### config.mk
export PLATFORM = ihp-sg13g2
export DESIGN_NAME = sky_frame_ctrl_flat
export DESIGN_NICKNAME = d
export VERILOG_FILES = /design/src/rtl/sky_frame_ctrl_if.sv /design/src/rtl/sky_frame_ctrl.sv /design/src/flat_wrapper.sv
export SDC_FILE = /design/constraint.sdc
export NUM_CORES = 1
export LEC_CHECK = 0
export ABC_CLOCK_PERIOD_IN_PS = 1150
export BUFFER_PORTS_ARGS = -buffer_cell sg13g2_buf_4
export CELL_PAD_IN_SITES_DETAIL_PLACEMENT = 1
export CELL_PAD_IN_SITES_GLOBAL_PLACEMENT = 1
export CORE_ASPECT_RATIO = 0.9
export CORE_MARGIN = 18
export CORE_UTILIZATION = 35
export DETAILED_ROUTE_END_ITERATION = 6
export PLACE_DENSITY_LB_ADDON = 0.1
export SLEW_MARGIN = 0
export SYNTH_ARGS = -nofsm -noshare
export SYNTH_HDL_FRONTEND = slang
export SYNTH_SLANG_ARGS = --single-unit
### constraint.sdc
create_clock -name clock -period 1.15 [get_ports clock]
set_input_delay 0.0575 -clock clock [delete_from_list [all_inputs] [get_ports clock]]
set_output_delay 0.0575 -clock clock [all_outputs]
set_load 0.01 [all_outputs]
### src/rtl/sky_frame_ctrl_if.sv
// Control bundle between the sky frame scheduler and its environment.
// master drives enable/finish_drawing; slave is the scheduler itself.
interface sky_frame_ctrl_if;
    logic        enable;
    logic        finish_drawing;
    logic        update;
    logic        draw;
    logic        plot;
    logic        busy;
    logic [15:0] frame_count;
    logic [7:0]  skipped;
    logic        wdog_err;

    modport master (
        output enable,
        output finish_drawing,
        input  update,
        input  draw,
        input  plot,
        input  busy,
        input  frame_count,
        input  skipped,
        input  wdog_err
    );

    modport slave (
        input  enable,
        input  finish_drawing,
        output update,
        output draw,
        output plot,
        output busy,
        output frame_count,
        output skipped,
        output wdog_err
    );
endinterface

### src/rtl/sky_frame_ctrl.sv
// Frame scheduler upstream of the sky scroller: frame ticks, scroll pulse, draw/plot.
// Optional draw watchdog is enabled by defining SKY_FRAME_WATCHDOG_EN.
module sky_frame_ctrl #(
    parameter int TICKS_PER_FRAME = 833333,
    parameter int FRAMES_PER_STEP = 15,
    parameter int CNT_W           = 20,
    parameter int WDOG_CYCLES     = 4096
) (
    input  logic             clock,
    input  logic             reset,
    sky_frame_ctrl_if.slave  bus
);

    typedef enum logic [2:0] {
        IDLE,
        WAIT_TICK,
        UPDATE,
        SETTLE,
        DRAW,
        DONE
    } state_t;

    localparam logic [CNT_W-1:0] TICK_MAX  = CNT_W'(TICKS_PER_FRAME - 1);
    localparam logic [7:0]       STEP_LAST = 8'(FRAMES_PER_STEP - 1);

    state_t            r_state;
    state_t            w_state_nxt;
    logic [CNT_W-1:0]  r_tick_cnt;
    logic [7:0]        r_step_cnt;
    logic [15:0]       r_frame_cnt;
    logic [7:0]        r_skipped;
    logic              r_draw_q;
    logic              w_tick;
    logic              w_step_adv;
    logic              w_step_clr;
    logic              w_skip;
    logic              w_draw;
    logic              w_wdog_trip;

    assign w_tick = (r_tick_cnt == '0);
    assign w_draw = (r_state == DRAW);

`ifdef SKY_FRAME_WATCHDOG_EN
    localparam int WDOG_W = $clog2(WDOG_CYCLES + 1);
    localparam logic [WDOG_W-1:0] WDOG_LAST = WDOG_W'(WDOG_CYCLES - 1);

    logic [WDOG_W-1:0] r_wdog_cnt;
    logic              r_wdog_err;

    // Count cycles spent in DRAW; held at zero elsewhere so DRAW entry starts fresh.
    always_ff @(posedge clock or negedge reset) begin
        if (!reset) begin
            r_wdog_cnt <= '0;
        end else if (w_draw && w_state_nxt == DRAW) begin
            r_wdog_cnt <= r_wdog_cnt + 1'b1;
        end else begin
            r_wdog_cnt <= '0;
        end
    end

    // Sticky timeout flag, cleared only by reset.
    always_ff @(posedge clock or negedge reset) begin
        if (!reset) begin
            r_wdog_err <= 1'b0;
        end else if (w_wdog_trip) begin
            r_wdog_err <= 1'b1;
        end
    end

    assign bus.wdog_err = r_wdog_err;
`else
    logic w_unused_wdog;
    assign w_unused_wdog = |WDOG_CYCLES;
    assign bus.wdog_err  = 1'b0;
`endif

    // Free-running frame tick divider, active in every state.
    always_ff @(posedge clock or negedge reset) begin
        if (!reset) begin
            r_tick_cnt <= TICK_MAX;
        end else if (w_tick) begin
            r_tick_cnt <= TICK_MAX;
        end else begin
            r_tick_cnt <= r_tick_cnt - 1'b1;
        end
    end

    // State register.
    always_ff @(posedge clock or negedge reset) begin
        if (!reset) begin
            r_state <= IDLE;
        end else begin
            r_state <= w_state_nxt;
        end
    end

    // Next-state logic plus step/overrun/watchdog strobes.
    always_comb begin
        w_state_nxt = r_state;
        w_step_adv  = 1'b0;
        w_step_clr  = 1'b0;
        w_skip      = 1'b0;
        w_wdog_trip = 1'b0;
        unique case (r_state)
            IDLE: begin
                if (bus.enable) w_state_nxt = WAIT_TICK;
            end
            WAIT_TICK: begin
                if (!bus.enable) begin
                    w_state_nxt = IDLE;
                end else if (w_tick) begin
                    if (r_step_cnt == STEP_LAST) begin
                        w_step_clr  = 1'b1;
                        w_state_nxt = UPDATE;
                    end else begin
                        w_step_adv  = 1'b1;
                        w_state_nxt = DRAW;
                    end
                end
            end
            UPDATE: begin
                w_skip      = w_tick;
                w_state_nxt = SETTLE;
            end
            SETTLE: begin
                w_skip      = w_tick;
                w_state_nxt = DRAW;
            end
            DRAW: begin
                w_skip = w_tick;
                if (bus.finish_drawing) begin
                    w_state_nxt = DONE;
                end
`ifdef SKY_FRAME_WATCHDOG_EN
                else if (r_wdog_cnt == WDOG_LAST) begin
                    w_wdog_trip = 1'b1;
                    w_state_nxt = DONE;
                end
`endif
            end
            DONE: begin
                w_skip      = w_tick;
                w_state_nxt = bus.enable ? WAIT_TICK : IDLE;
            end
            default: w_state_nxt = IDLE;
        endcase
    end

    // Frames-between-scroll counter, only moved by ticks seen in WAIT_TICK.
    always_ff @(posedge clock or negedge reset) begin
        if (!reset) begin
            r_step_cnt <= '0;
        end else if (w_step_clr) begin
            r_step_cnt <= '0;
        end else if (w_step_adv) begin
            r_step_cnt <= r_step_cnt + 1'b1;
        end
    end

    // Frame counter (wrapping) and saturating overrun counter.
    always_ff @(posedge clock or negedge reset) begin
        if (!reset) begin
            r_frame_cnt <= '0;
            r_skipped   <= '0;
        end else begin
            if (w_tick) r_frame_cnt <= r_frame_cnt + 1'b1;
            if (w_skip && r_skipped != 8'hFF) r_skipped <= r_skipped + 1'b1;
        end
    end

    // draw delayed one cycle so the drawer's first output is registered before plotting.
    always_ff @(posedge clock or negedge reset) begin
        if (!reset) begin
            r_draw_q <= 1'b0;
        end else begin
            r_draw_q <= w_draw;
        end
    end

    assign bus.update      = (r_state == UPDATE);
    assign bus.draw        = w_draw;
    assign bus.plot        = r_draw_q & w_draw & ~bus.finish_drawing;
    assign bus.busy        = (r_state != IDLE) && (r_state != WAIT_TICK);
    assign bus.frame_count = r_frame_cnt;
    assign bus.skipped     = r_skipped;

endmodule
### src/flat_wrapper.sv
// flat-port wrapper written by rule: the top's interface ports become plain ports
module sky_frame_ctrl_flat 
#(
    parameter int TICKS_PER_FRAME = 833333,
    parameter int FRAMES_PER_STEP = 15,
    parameter int CNT_W           = 20,
    parameter int WDOG_CYCLES     = 4096
)
  (clock, reset, bus_enable, bus_finish_drawing, bus_update, bus_draw, bus_plot, bus_busy, bus_frame_count, bus_skipped, bus_wdog_err);
  sky_frame_ctrl_if bus_i ();
  input  logic clock;
  input  logic reset;
  input wire logic [$bits(bus_i.enable)-1:0] bus_enable;
  input wire logic [$bits(bus_i.finish_drawing)-1:0] bus_finish_drawing;
  output wire logic [$bits(bus_i.update)-1:0] bus_update;
  output wire logic [$bits(bus_i.draw)-1:0] bus_draw;
  output wire logic [$bits(bus_i.plot)-1:0] bus_plot;
  output wire logic [$bits(bus_i.busy)-1:0] bus_busy;
  output wire logic [$bits(bus_i.frame_count)-1:0] bus_frame_count;
  output wire logic [$bits(bus_i.skipped)-1:0] bus_skipped;
  output wire logic [$bits(bus_i.wdog_err)-1:0] bus_wdog_err;
  assign bus_i.enable = bus_enable;
  assign bus_i.finish_drawing = bus_finish_drawing;
  assign bus_update = bus_i.update;
  assign bus_draw = bus_i.draw;
  assign bus_plot = bus_i.plot;
  assign bus_busy = bus_i.busy;
  assign bus_frame_count = bus_i.frame_count;
  assign bus_skipped = bus_i.skipped;
  assign bus_wdog_err = bus_i.wdog_err;
  sky_frame_ctrl #(.TICKS_PER_FRAME(TICKS_PER_FRAME), .FRAMES_PER_STEP(FRAMES_PER_STEP), .CNT_W(CNT_W), .WDOG_CYCLES(WDOG_CYCLES)) u_core (.clock(clock), .reset(reset), .bus(bus_i));
endmodule
==> out/results.tsv, run 1 <==
stage	metric	value	unit
cts	clock_tree.htree_level_count	3	
setup_path	cp_num_buf_inv	3	
timing	final-setup-viol-count	19	
setup_path	worst_setup_path_end_kind	flip-flop	
min_path	holdCritPathClass	in2reg	
drt	drtAntennaViolNets	0	
logic_synthesis	synthTopCellsByArea	dfrbpq_1 (58%), xnor2_1 (7.7%), xor2_1 (4.3%)	
logic_synthesis	yosys_reg_bits	56	
logic_synthesis	total_number_of_yosys_warnings	1	
place	placed_area	0.00574	sq mm
grt	maximum_number_of_pins_on_one_net_before_global_route_repair	9	
die	die_extent_in_x	159	um
setup_path	timing_worst_setup_path_type	reg2reg	
grt	antenna_found_initial	0	
pwr	power.leakage	420	nW
timing	unrepaired_setup_endpoints_after_global_routing	yes	
die	initial_util	0.367	
setup_path	critical_path.reg2reg.endpoint	u_core.r_step_cnt[3]	
setup_path	startpoint	u_core.r_tick_cnt[13]	
status	outcome	complete, but fails checks	
drt	wl	8670	um
cts	ctsRootBufferMaster	buf_4	
cts	worst_skew_pair.late_latency	0.25	ns
timing	tightest_slew	0.272	ns
die	well_tap_count	0	
setup_path	regToRegStartpoint	u_core.r_tick_cnt[13]	
setup_path	timing.reg2reg.worst_path_depth	8	
logic_synthesis	synth_top_area_frac	0.580	
cells_and_area	fillers	835	
timing	drv_fanout	0	
pwr	cellPowerDensity	542	mW/mm^2
timing	timing.max_slew.rel_slack	0.892	
drt	initial_drc_count	74	
cts	tritoncts.num_buffers	9	
grt	gr-total-overflow	0	
die	die_area	0.0232	sq mm
pwr	worst_ir_drop_vdd	4750	uV
die	ios	33	
place	post-place-cells	338	
drt	detailed_route_vias_per_instance	5.51	
logic_synthesis	yosysTopAreaCell	dfrbpq_1	
timing	finalSetupTns	-0.446	ns
cells_and_area	final_layout_size_suffix_gt1_frac	0.291	
drt	wl_per_cell	23.2	um
grt	number_of_global_route_vias_before_repair	2279	
logic_synthesis	syn_area	0.00473	sq mm
cells_and_area	antenna-diode-count	0	
logic_synthesis	synth-seq-area-share	0.580	
drt	route.detailed.drc	0	
place	place.gp.congestion	0.495	
setup_path	cp_data_required_time	1.27	ns
cells_and_area	utilization	0.493	
cts	tritoncts_num_sinks	56	
grt	first_pass_grt_wire_length	14000	um
min_path	worst_hold_startpoint	bus_finish_drawing	
cts	ctsLongestPathBuffers	2	
timing	fin_crit	1.23	ns
logic_synthesis	syn-mean-instance-area	19.9	sq um
logic_synthesis	syn-instance-count	238	
place	dpl.hpwl	6460	um
timing	hold-worst-slack	0.127	ns
setup_path	timing.critical_path.from_type	flip-flop	
timing	final.setup.worst_slack	-0.0842	ns
timing	final_min_period_over_clock_period	1.07	
place	portBuffers	31	
drt	dr.pass1.iters	4	
setup_path	critical_path.cell_chain	nor2b_2, buf_2, and4_1, and4_2, buf_1, buf_8, a21oi_2, a21oi_1	
timing	skew	0.00890	ns
cts	cts.clk_slew.worst_paths	0.05	ns
run	drv_cap	0	
cells_and_area	fin_cells	374	
die	fp.dieH	146	um
setup_path	worst-path-max-fanout	5	
cells_and_area	syn2layout_area_growth	34.5	%
cells_and_area	mostFrequentLayoutCell	buf_1	
die	core_area	0.0129	sq mm
logic_synthesis	synth-main-ff-cell	dfrbpq_1	
drt	num_vias	2059	
min_path	hold_depth	4	
cts	tritoncts	built	
logic_synthesis	synth.distinct_cells	29	
setup_path	slowest_stage	and4_2	
setup_path	setup.reg_to_reg.worst_slack	-0.08	ns
min_path	worst_hold_path.endpoint	u_core.r_state[0]	
timing	timing_hold_violations_final	0	
timing	max_clock_freq	810	MHz
status	violations_in_the_final_reports	negative setup slack	
setup_path	critical-path-top-delay-family	simple AND/OR/NAND/NOR gates	
cells_and_area	stdcell_area	0.00636	sq mm
setup_path	crit_path_max_incr_delay	0.25	ns
logic_synthesis	syn_nets	242	
die	std_cell_rows	28	
grt	grt_util_all_layers	0.0520	
cells_and_area	final_nets	374	
setup_path	critPathArrivalTime	1.36	ns
cells_and_area	most_frequent_cells_in_the_layout	buf_1 (73), dfrbpq_1 (49), buf_4 (43)	
timing	slew_limit_fails	0	
[stage by stage]
stage	worst slack, ns	power [W]
finish	-0.0842	0.00345
global route	-0.181	0.00355
CTS	-0.0892	0.00348
detailed placement	-0.0892	0.00271
global placement	-0.0755	0.00270
floorplan	-0.0534	0.00266
[report_power, final]
group | switching (W) | total [W] | internal, W
clock network | 0.000428 | 0.000776 | 0.000347
registers | 0.00000404 | 0.00261 | 0.00260
logic | 0.0000392 | 0.0000628 | 0.0000235
total | 0.000471 | 0.00345 | 0.00297
[synthesized netlist by cell type, types with 2 or more instances]
library cell	count
and4_1	9
nor2_1	20
nand4_1	13
o21ai_1	6
nor4_1	2
nor3_1	5
xnor2_1	25
inv_1	2
nor2b_1	6
xor2_1	14
nand3_1	14
nor2_2	2
a21o_1	2
mux2_1	7
nor4_2	2
nand2_1	18
a21oi_1	8
dfrbpq_1	56
or2_1	2
and2_1	10
and3_1	4
buf_1	4
[registers in the layout, indices dropped and copies added (netlist names)]
register and count:
u_core.r_tick_cnt 20, u_core.bus.skipped 8, u_core.r_step_cnt 8, u_core.bus.frame_count 16, u_core.r_state 3, u_core.r_draw_q 1
[kinds of logic after synthesis]
family	share of synthesized area
buf+inv	0.0104
compound gates	0.0353
mux	0.0268
simple gates	0.227
xor+xnor	0.120
other cells	0.00153
flops	0.580
[worst reg2reg max path, delay by kind of cell (launching register included)]
| kind | cells | stage delay [ns] |
|---|---|---|
| AO/OA/AOI/OAI | 2 | 0.12 |
| buffers and inverters | 3 | 0.28 |
| flip-flops | 1 | 0.19 |
| AND/OR/NAND/NOR | 3 | 0.53 |
[timing repair]
action                                  4_1_cts  5_1_grt
endpoints found under the setup margin       29       42
setup buffers                                 7       14
resized for setup                            13       42
pin swaps                                    15       26
hold buffers                                  2        0
endpoints found under the hold margin         4        0
gates cloned                                  0        0
[cell type report]
type | instances | area, sq um | area share
Clock buffer | 15 | 174 | 0.0274
Timing Repair Buffer | 126 | 1350 | 0.212
Multi-Input combinational cell | 174 | 2060 | 0.324
Sequential cell | 56 | 2760 | 0.433
Inverter | 2 | 10.9 | 0.00171
Tie cell | 1 | 7.26 | 0.00114
[worst max path at each step]
stage,to,cells past startpoint
2_1_floorplan,u_core.bus.frame_count[15],5
3_3_place_gp,u_core.bus.frame_count[15],6
3_5_place_dp,u_core.bus.frame_count[15],7
4_1_cts,u_core.bus.frame_count[15],6
5_1_grt,u_core.bus.frame_count[8],8
6_report,u_core.r_step_cnt[3],8
[per-layer routing]
| layer | wire length [um] | up-vias | GRT usage | share of wire |
|---|---|---|---|---|
| Metal1 | - | 1140 | - | - |
| Metal2 | 4830 | 917 | 0.128 | 0.56 |
| Metal3 | 3820 | 2 | 0.0854 | 0.44 |
| Metal4 | 19 | 0 | 0 | 0.0022 |
| Metal5 | 0 | - | 0 | 0 |
No activity file was read; power rests on OpenSTA's default activity.
==> run 2: changes to the inputs <==
Settings changed: CORE_ASPECT_RATIO 0.9 to 1.1.
==> out/results.tsv, run 2 (synthesized netlist as in run 1, its figures left out) <==
stage	metric	value	unit
status	outcome	complete, but fails checks	
status	violations_in_the_final_reports	negative setup slack	
setup_path	timing.critical_path.from_type	flip-flop	
setup_path	timing_worst_setup_path_type	reg2reg	
setup_path	critical-path-top-delay-family	simple AND/OR/NAND/NOR gates	
drt	num_vias	2005	
pwr	power.leakage	452	nW
cells_and_area	ff_latch_area	0.00275	sq mm
setup_path	critical_path.cell_chain	and2_2, nand4_1, buf_4, nor3_2, and4_1, mux2_1	
pwr	cellPowerDensity	556	mW/mm^2
timing	timing.max_slew.rel_slack	0.909	
cells_and_area	largest_reg_flops	20	
die	die_area	0.0232	sq mm
cts	ctsLongestPathBuffers	2	
run	drv_cap	0	
die	initial_util	0.354	
grt	first_pass_grt_wire_length	13600	um
cells_and_area	largest-register	u_core.r_tick_cnt	
min_path	holdCritPathClass	in2async	
place	place.gp.congestion	0.489	
cts	tritoncts	built	
die	ios	33	
cells_and_area	fillers	893	
timing	hold-worst-slack	0.0333	ns
timing	tightest_slew	0.229	ns
grt	gr-total-overflow	0	
place	post-place-ws	-0.0669	ns
timing	final.setup.worst_slack	-0.0377	ns
timing	finalSetupTns	-0.176	ns
cells_and_area	multi_input_gate_area_in_the_final_layout	0.00205	sq mm
die	die_extent_in_x	147	um
grt	number_of_global_route_vias_before_repair	2257	
pwr	worst_ir_drop_vdd	5100	uV
die	std_cell_rows	32	
timing	final_min_period_over_clock_period	1.03	
timing	skew	0.00837	ns
setup_path	worst_setup_path_end_kind	flip-flop	
die	core_area	0.0134	sq mm
drt	wl	8390	um
timing	timing_hold_violations_final	0	
cts	tritoncts.num_buffers	9	
drt	detailed_route_vias_per_instance	5.60	
timing	unrepaired_setup_endpoints_after_global_routing	yes	
setup_path	slowest_stage	dfrbpq_1	
setup_path	cp_num_buf_inv	1	
cts	cts.clk_slew.worst_paths	0.05	ns
cts	ctsRootBufferMaster	buf_4	
setup_path	critPathArrivalTime	1.31	ns
cells_and_area	mostFrequentLayoutCell	buf_1	
timing	fin_crit	1.19	ns
die	well_tap_count	0	
grt	grt_util_all_layers	0.0524	
drt	route.detailed.drc	0	
timing	drv_fanout	0	
die	fp.dieH	158	um
place	portBuffers	31	
timing	slew_limit_fails	0	
cts	clock_tree.htree_level_count	3	
cts	tritoncts_num_sinks	56	
cells_and_area	antenna-diode-count	0	
drt	dr.pass1.iters	4	
timing	max_clock_freq	842	MHz
cts	worst_skew_pair.late_latency	0.24	ns
timing	final-setup-viol-count	8	
grt	antenna_found_initial	0	
drt	wl_per_cell	23.4	um
cells_and_area	syn2layout_area_growth	31.1	%
cells_and_area	utilization	0.465	
drt	initial_drc_count	68	
place	dpl.hpwl	6320	um
cells_and_area	final_layout_size_suffix_gt1_frac	0.277	
setup_path	crit_path_max_incr_delay	0.19	ns
cells_and_area	final_nets	358	
cells_and_area	most_frequent_cells_in_the_layout	buf_1 (63), dfrbpq_1 (52), buf_4 (44)	
setup_path	cp_data_required_time	1.28	ns
grt	maximum_number_of_pins_on_one_net_before_global_route_repair	9	
drt	drtAntennaViolNets	0	
setup_path	worst-path-max-fanout	3	
run 2: changes by cell type in the layout (fill, tap and decap cells not counted), moves of 2 or more:
cell and change:
buf_1 -10, buf_2 -5, dfrbpq_1 +3, dfrbpq_2 -3, nand2_1 +2, nand2_2 -2
run 2: what timing repair did:
item / in CTS / in global routing
hold buffers: 1 / 0
setup buffers: 1 / 9
gates resized for setup: 9 / 31
endpoints found under the hold margin: 2 / 0
setup endpoints to repair: 25 / 36
pin swaps: 13 / 28
run 2: path summary, 6_finish.rpt:
check | end | depth (start not counted) | slack (ns) | startpoint
hold reg to reg | u_core.r_step_cnt[7] | 1 | 0.27 | u_core.r_step_cnt[7]
max in group asynchronous | u_core.r_tick_cnt[13] | 3 | 0.74 | reset
hold / removal | u_core.bus.frame_count[7] | 1 | 0.03 | reset
setup / recovery | u_core.bus.skipped[3] | 6 | -0.04 | u_core.r_tick_cnt[15]
setup reg to reg | u_core.bus.skipped[3] | 6 | -0.04 | u_core.r_tick_cnt[15]
min in group clock | u_core.r_state[0] | 4 | 0.14 | bus_finish_drawing
run 2: per-stage QoR:
step,total power [W],area [sq um],std cells
floorplan,0.00266,4760,238
global placement,0.00271,5740,332
detailed placement,0.00271,5740,332
CTS,0.00348,5960,349
global route,0.00356,6200,358
finish,0.00345,6200,358
run 2: per-layer routing:
layer | part of all wire | wire length (um) | track usage | up-vias
Metal5 | 0 | 0 | 0 | -
Metal4 | 0.0018 | 15 | 0 | 0
Metal1 | - | - | - | 1111
Metal3 | 0.43 | 3650 | 0.0807 | 4
Metal2 | 0.56 | 4720 | 0.136 | 890
run 2: final cells by class:
class	count	share of cell area
clock buffer	15	0.0281
timing repair buffer	110	0.195
tie	1	0.00117
multi-input combinational	174	0.331
sequential	56	0.443
inverter	2	0.00175
run 2: power breakdown:
part	internal [W]	switching, W
combinational	0.0000239	0.0000396
clock	0.000348	0.000432
sequential	0.00260	0.00000448
==> run 3: changes to the inputs <==
Settings changed: CAP_MARGIN from default to 20, RECOVER_POWER from default to 50.
==> out/results.tsv, run 3 (synthesized netlist as in run 1, its figures left out) <==
stage	metric	value	unit
status	outcome	complete, but fails checks	
status	violations_in_the_final_reports	negative setup slack	
cts	ctsRootBufferMaster	buf_4	
cts	tritoncts	built	
drt	wl_per_cell	23.4	um
grt	antenna_found_initial	0	
timing	finalSetupTns	-0.176	ns
timing	final-setup-viol-count	8	
timing	hold-worst-slack	0.138	ns
setup_path	cp_num_buf_inv	1	
grt	gr-total-overflow	0	
cells_and_area	ff_latch_area	0.00275	sq mm
drt	drtAntennaViolNets	0	
cts	ctsLongestPathBuffers	2	
cells_and_area	final_nets	358	
die	core_area	0.0134	sq mm
timing	tightest_slew	0.229	ns
die	well_tap_count	0	
timing	final.setup.worst_slack	-0.0377	ns
cells_and_area	most_frequent_cells_in_the_layout	buf_1 (67), dfrbpq_1 (52), buf_4 (43)	
grt	number_of_global_route_vias_before_repair	2257	
timing	timing_hold_violations_final	0	
cells_and_area	final_layout_size_suffix_gt1_frac	0.265	
grt	maximum_number_of_pins_on_one_net_before_global_route_repair	9	
place	post-place-cells	332	
setup_path	critical_path.reg2reg.endpoint	u_core.bus.skipped[3]	
timing	fin_crit	1.19	ns
cells_and_area	antenna-diode-count	0	
place	dpl.hpwl	6320	um
run	drv_cap	0	
timing	slew_limit_fails	0	
setup_path	critPathArrivalTime	1.31	ns
place	portBuffers	31	
setup_path	slowest_stage	dfrbpq_1	
setup_path	cp_data_required_time	1.28	ns
die	std_cell_rows	32	
cts	worst_skew_pair.late_latency	0.24	ns
die	initial_util	0.354	
setup_path	timing_worst_setup_path_type	reg2reg	
setup_path	timing.reg2reg.worst_path_depth	6	
cells_and_area	utilization	0.463	
drt	dr.pass1.iters	4	
cells_and_area	fin_cells	358	
drt	wl	8390	um
cells_and_area	fillers	895	
cells_and_area	multi_input_gate_area_in_the_final_layout	0.00205	sq mm
cts	clock_tree.htree_level_count	3	
setup_path	crit_path_max_incr_delay	0.19	ns
grt	first_pass_grt_wire_length	13600	um
cells_and_area	largest-register	u_core.r_tick_cnt	
setup_path	cp.depth	6	
cells_and_area	largest_reg_flops	20	
place	placed_area	0.00574	sq mm
timing	unrepaired_setup_endpoints_after_global_routing	yes	
cells_and_area	stdcell_area	0.00618	sq mm
cts	cts.clk_slew.worst_paths	0.05	ns
cells_and_area	mostFrequentLayoutCell	buf_1	
drt	detailed_route_vias_per_instance	5.61	
timing	final_min_period_over_clock_period	1.03	
min_path	holdCritPathClass	in2async	
setup_path	setup.reg_to_reg.worst_slack	-0.04	ns
pwr	power.leakage	453	nW
pwr	cellPowerDensity	558	mW/mm^2
setup_path	worst_setup_path_end_kind	flip-flop	
drt	num_vias	2008	
timing	timing.max_slew.rel_slack	0.909	
die	ios	33	
timing	max_clock_freq	842	MHz
setup_path	worst-path-max-fanout	3	
drt	initial_drc_count	66	
timing	drv_fanout	0	
cts	tritoncts.num_buffers	9	
setup_path	critical_path.cell_chain	and2_2, nand4_1, buf_4, nor3_2, and4_1, mux2_1	
place	place.gp.congestion	0.489	
cts	tritoncts_num_sinks	56	
drt	route.detailed.drc	0	
cells_and_area	syn2layout_area_growth	30.5	%
setup_path	regToRegStartpoint	u_core.r_tick_cnt[15]	
die	die_area	0.0232	sq mm
timing	skew	0.00837	ns
setup_path	critical-path-top-delay-family	simple AND/OR/NAND/NOR gates	
die	die_extent_in_x	147	um
grt	grt_util_all_layers	0.0524	
die	fp.dieH	158	um
pwr	worst_ir_drop_vdd	5100	uV
setup_path	timing.critical_path.from_type	flip-flop	
==> run 3: cell count changes in the layout (fill, tap and decap cells not counted) <==
cell,before,now
buf_8,8,7
buf_4,44,43
buf_1,63,67
buf_2,9,7
==> run 3: layout make-up <==
type                    count  share of cell area
multi-input cells         174               0.332
clock buffers              15              0.0282
inverters                   2             0.00176
repair buffers            110               0.191
tie cells                   1             0.00118
flip-flops and latches     56               0.445
==> run 3: per-stage QoR <==
step / power (W) / worst slack (ns)
after floorplan: 0.00266 / -0.0534
after global placement: 0.00271 / -0.0476
after detailed placement: 0.00271 / -0.0669
after CTS: 0.00348 / -0.0615
after global routing: 0.00356 / -0.120
final: 0.00345 / -0.0377
==> run 3: worst register-to-register path, stage delays in order, from the launching register on <==
cell and delay (ns):
dfrbpq_1 0.19, and2_2 0.11, nand4_1 0.14, buf_4 0.12, nor3_2 0.16, and4_1 0.19, mux2_1 0.16
==> run 3: what timing repair did <==
action / in CTS / in global routing
hold endpoints to repair: 2 / 0
resized for setup: 9 / 31
hold buffers: 1 / 0
endpoints found under the setup margin: 25 / 36
setup buffers: 1 / 9
pin swaps: 13 / 28
==> run 3: layer usage <==
layer	global-route usage	part of all wire	vias up	wire length (um)
Metal3	0.0807	0.44	4	3650
Metal4	0	0.0018	0	15
Metal2	0.136	0.56	893	4720
Metal5	0	0	-	0
Metal1	-	-	1111	-
==> run 3: where the power goes <==
part | internal [W] | switching [W] | total, W
combinational | 0.0000192 | 0.0000390 | 0.0000583
sequential | 0.00260 | 0.00000449 | 0.00261
clock | 0.000348 | 0.000432 | 0.000780
==> run 3: how the worst max path moves through the flow <==
stage                                          from  slack, ns                    endpoint
after floorplan           u_core.bus.frame_count[1]      -0.05  u_core.bus.frame_count[15]
after detailed placement  u_core.bus.frame_count[3]      -0.07  u_core.bus.frame_count[15]
after CTS                 u_core.bus.frame_count[9]      -0.06  u_core.bus.frame_count[15]
after global placement        u_core.r_tick_cnt[18]      -0.05   u_core.bus.frame_count[3]
final                         u_core.r_tick_cnt[15]      -0.04       u_core.bus.skipped[3]
after global routing      u_core.bus.frame_count[0]      -0.12   u_core.bus.frame_count[9]
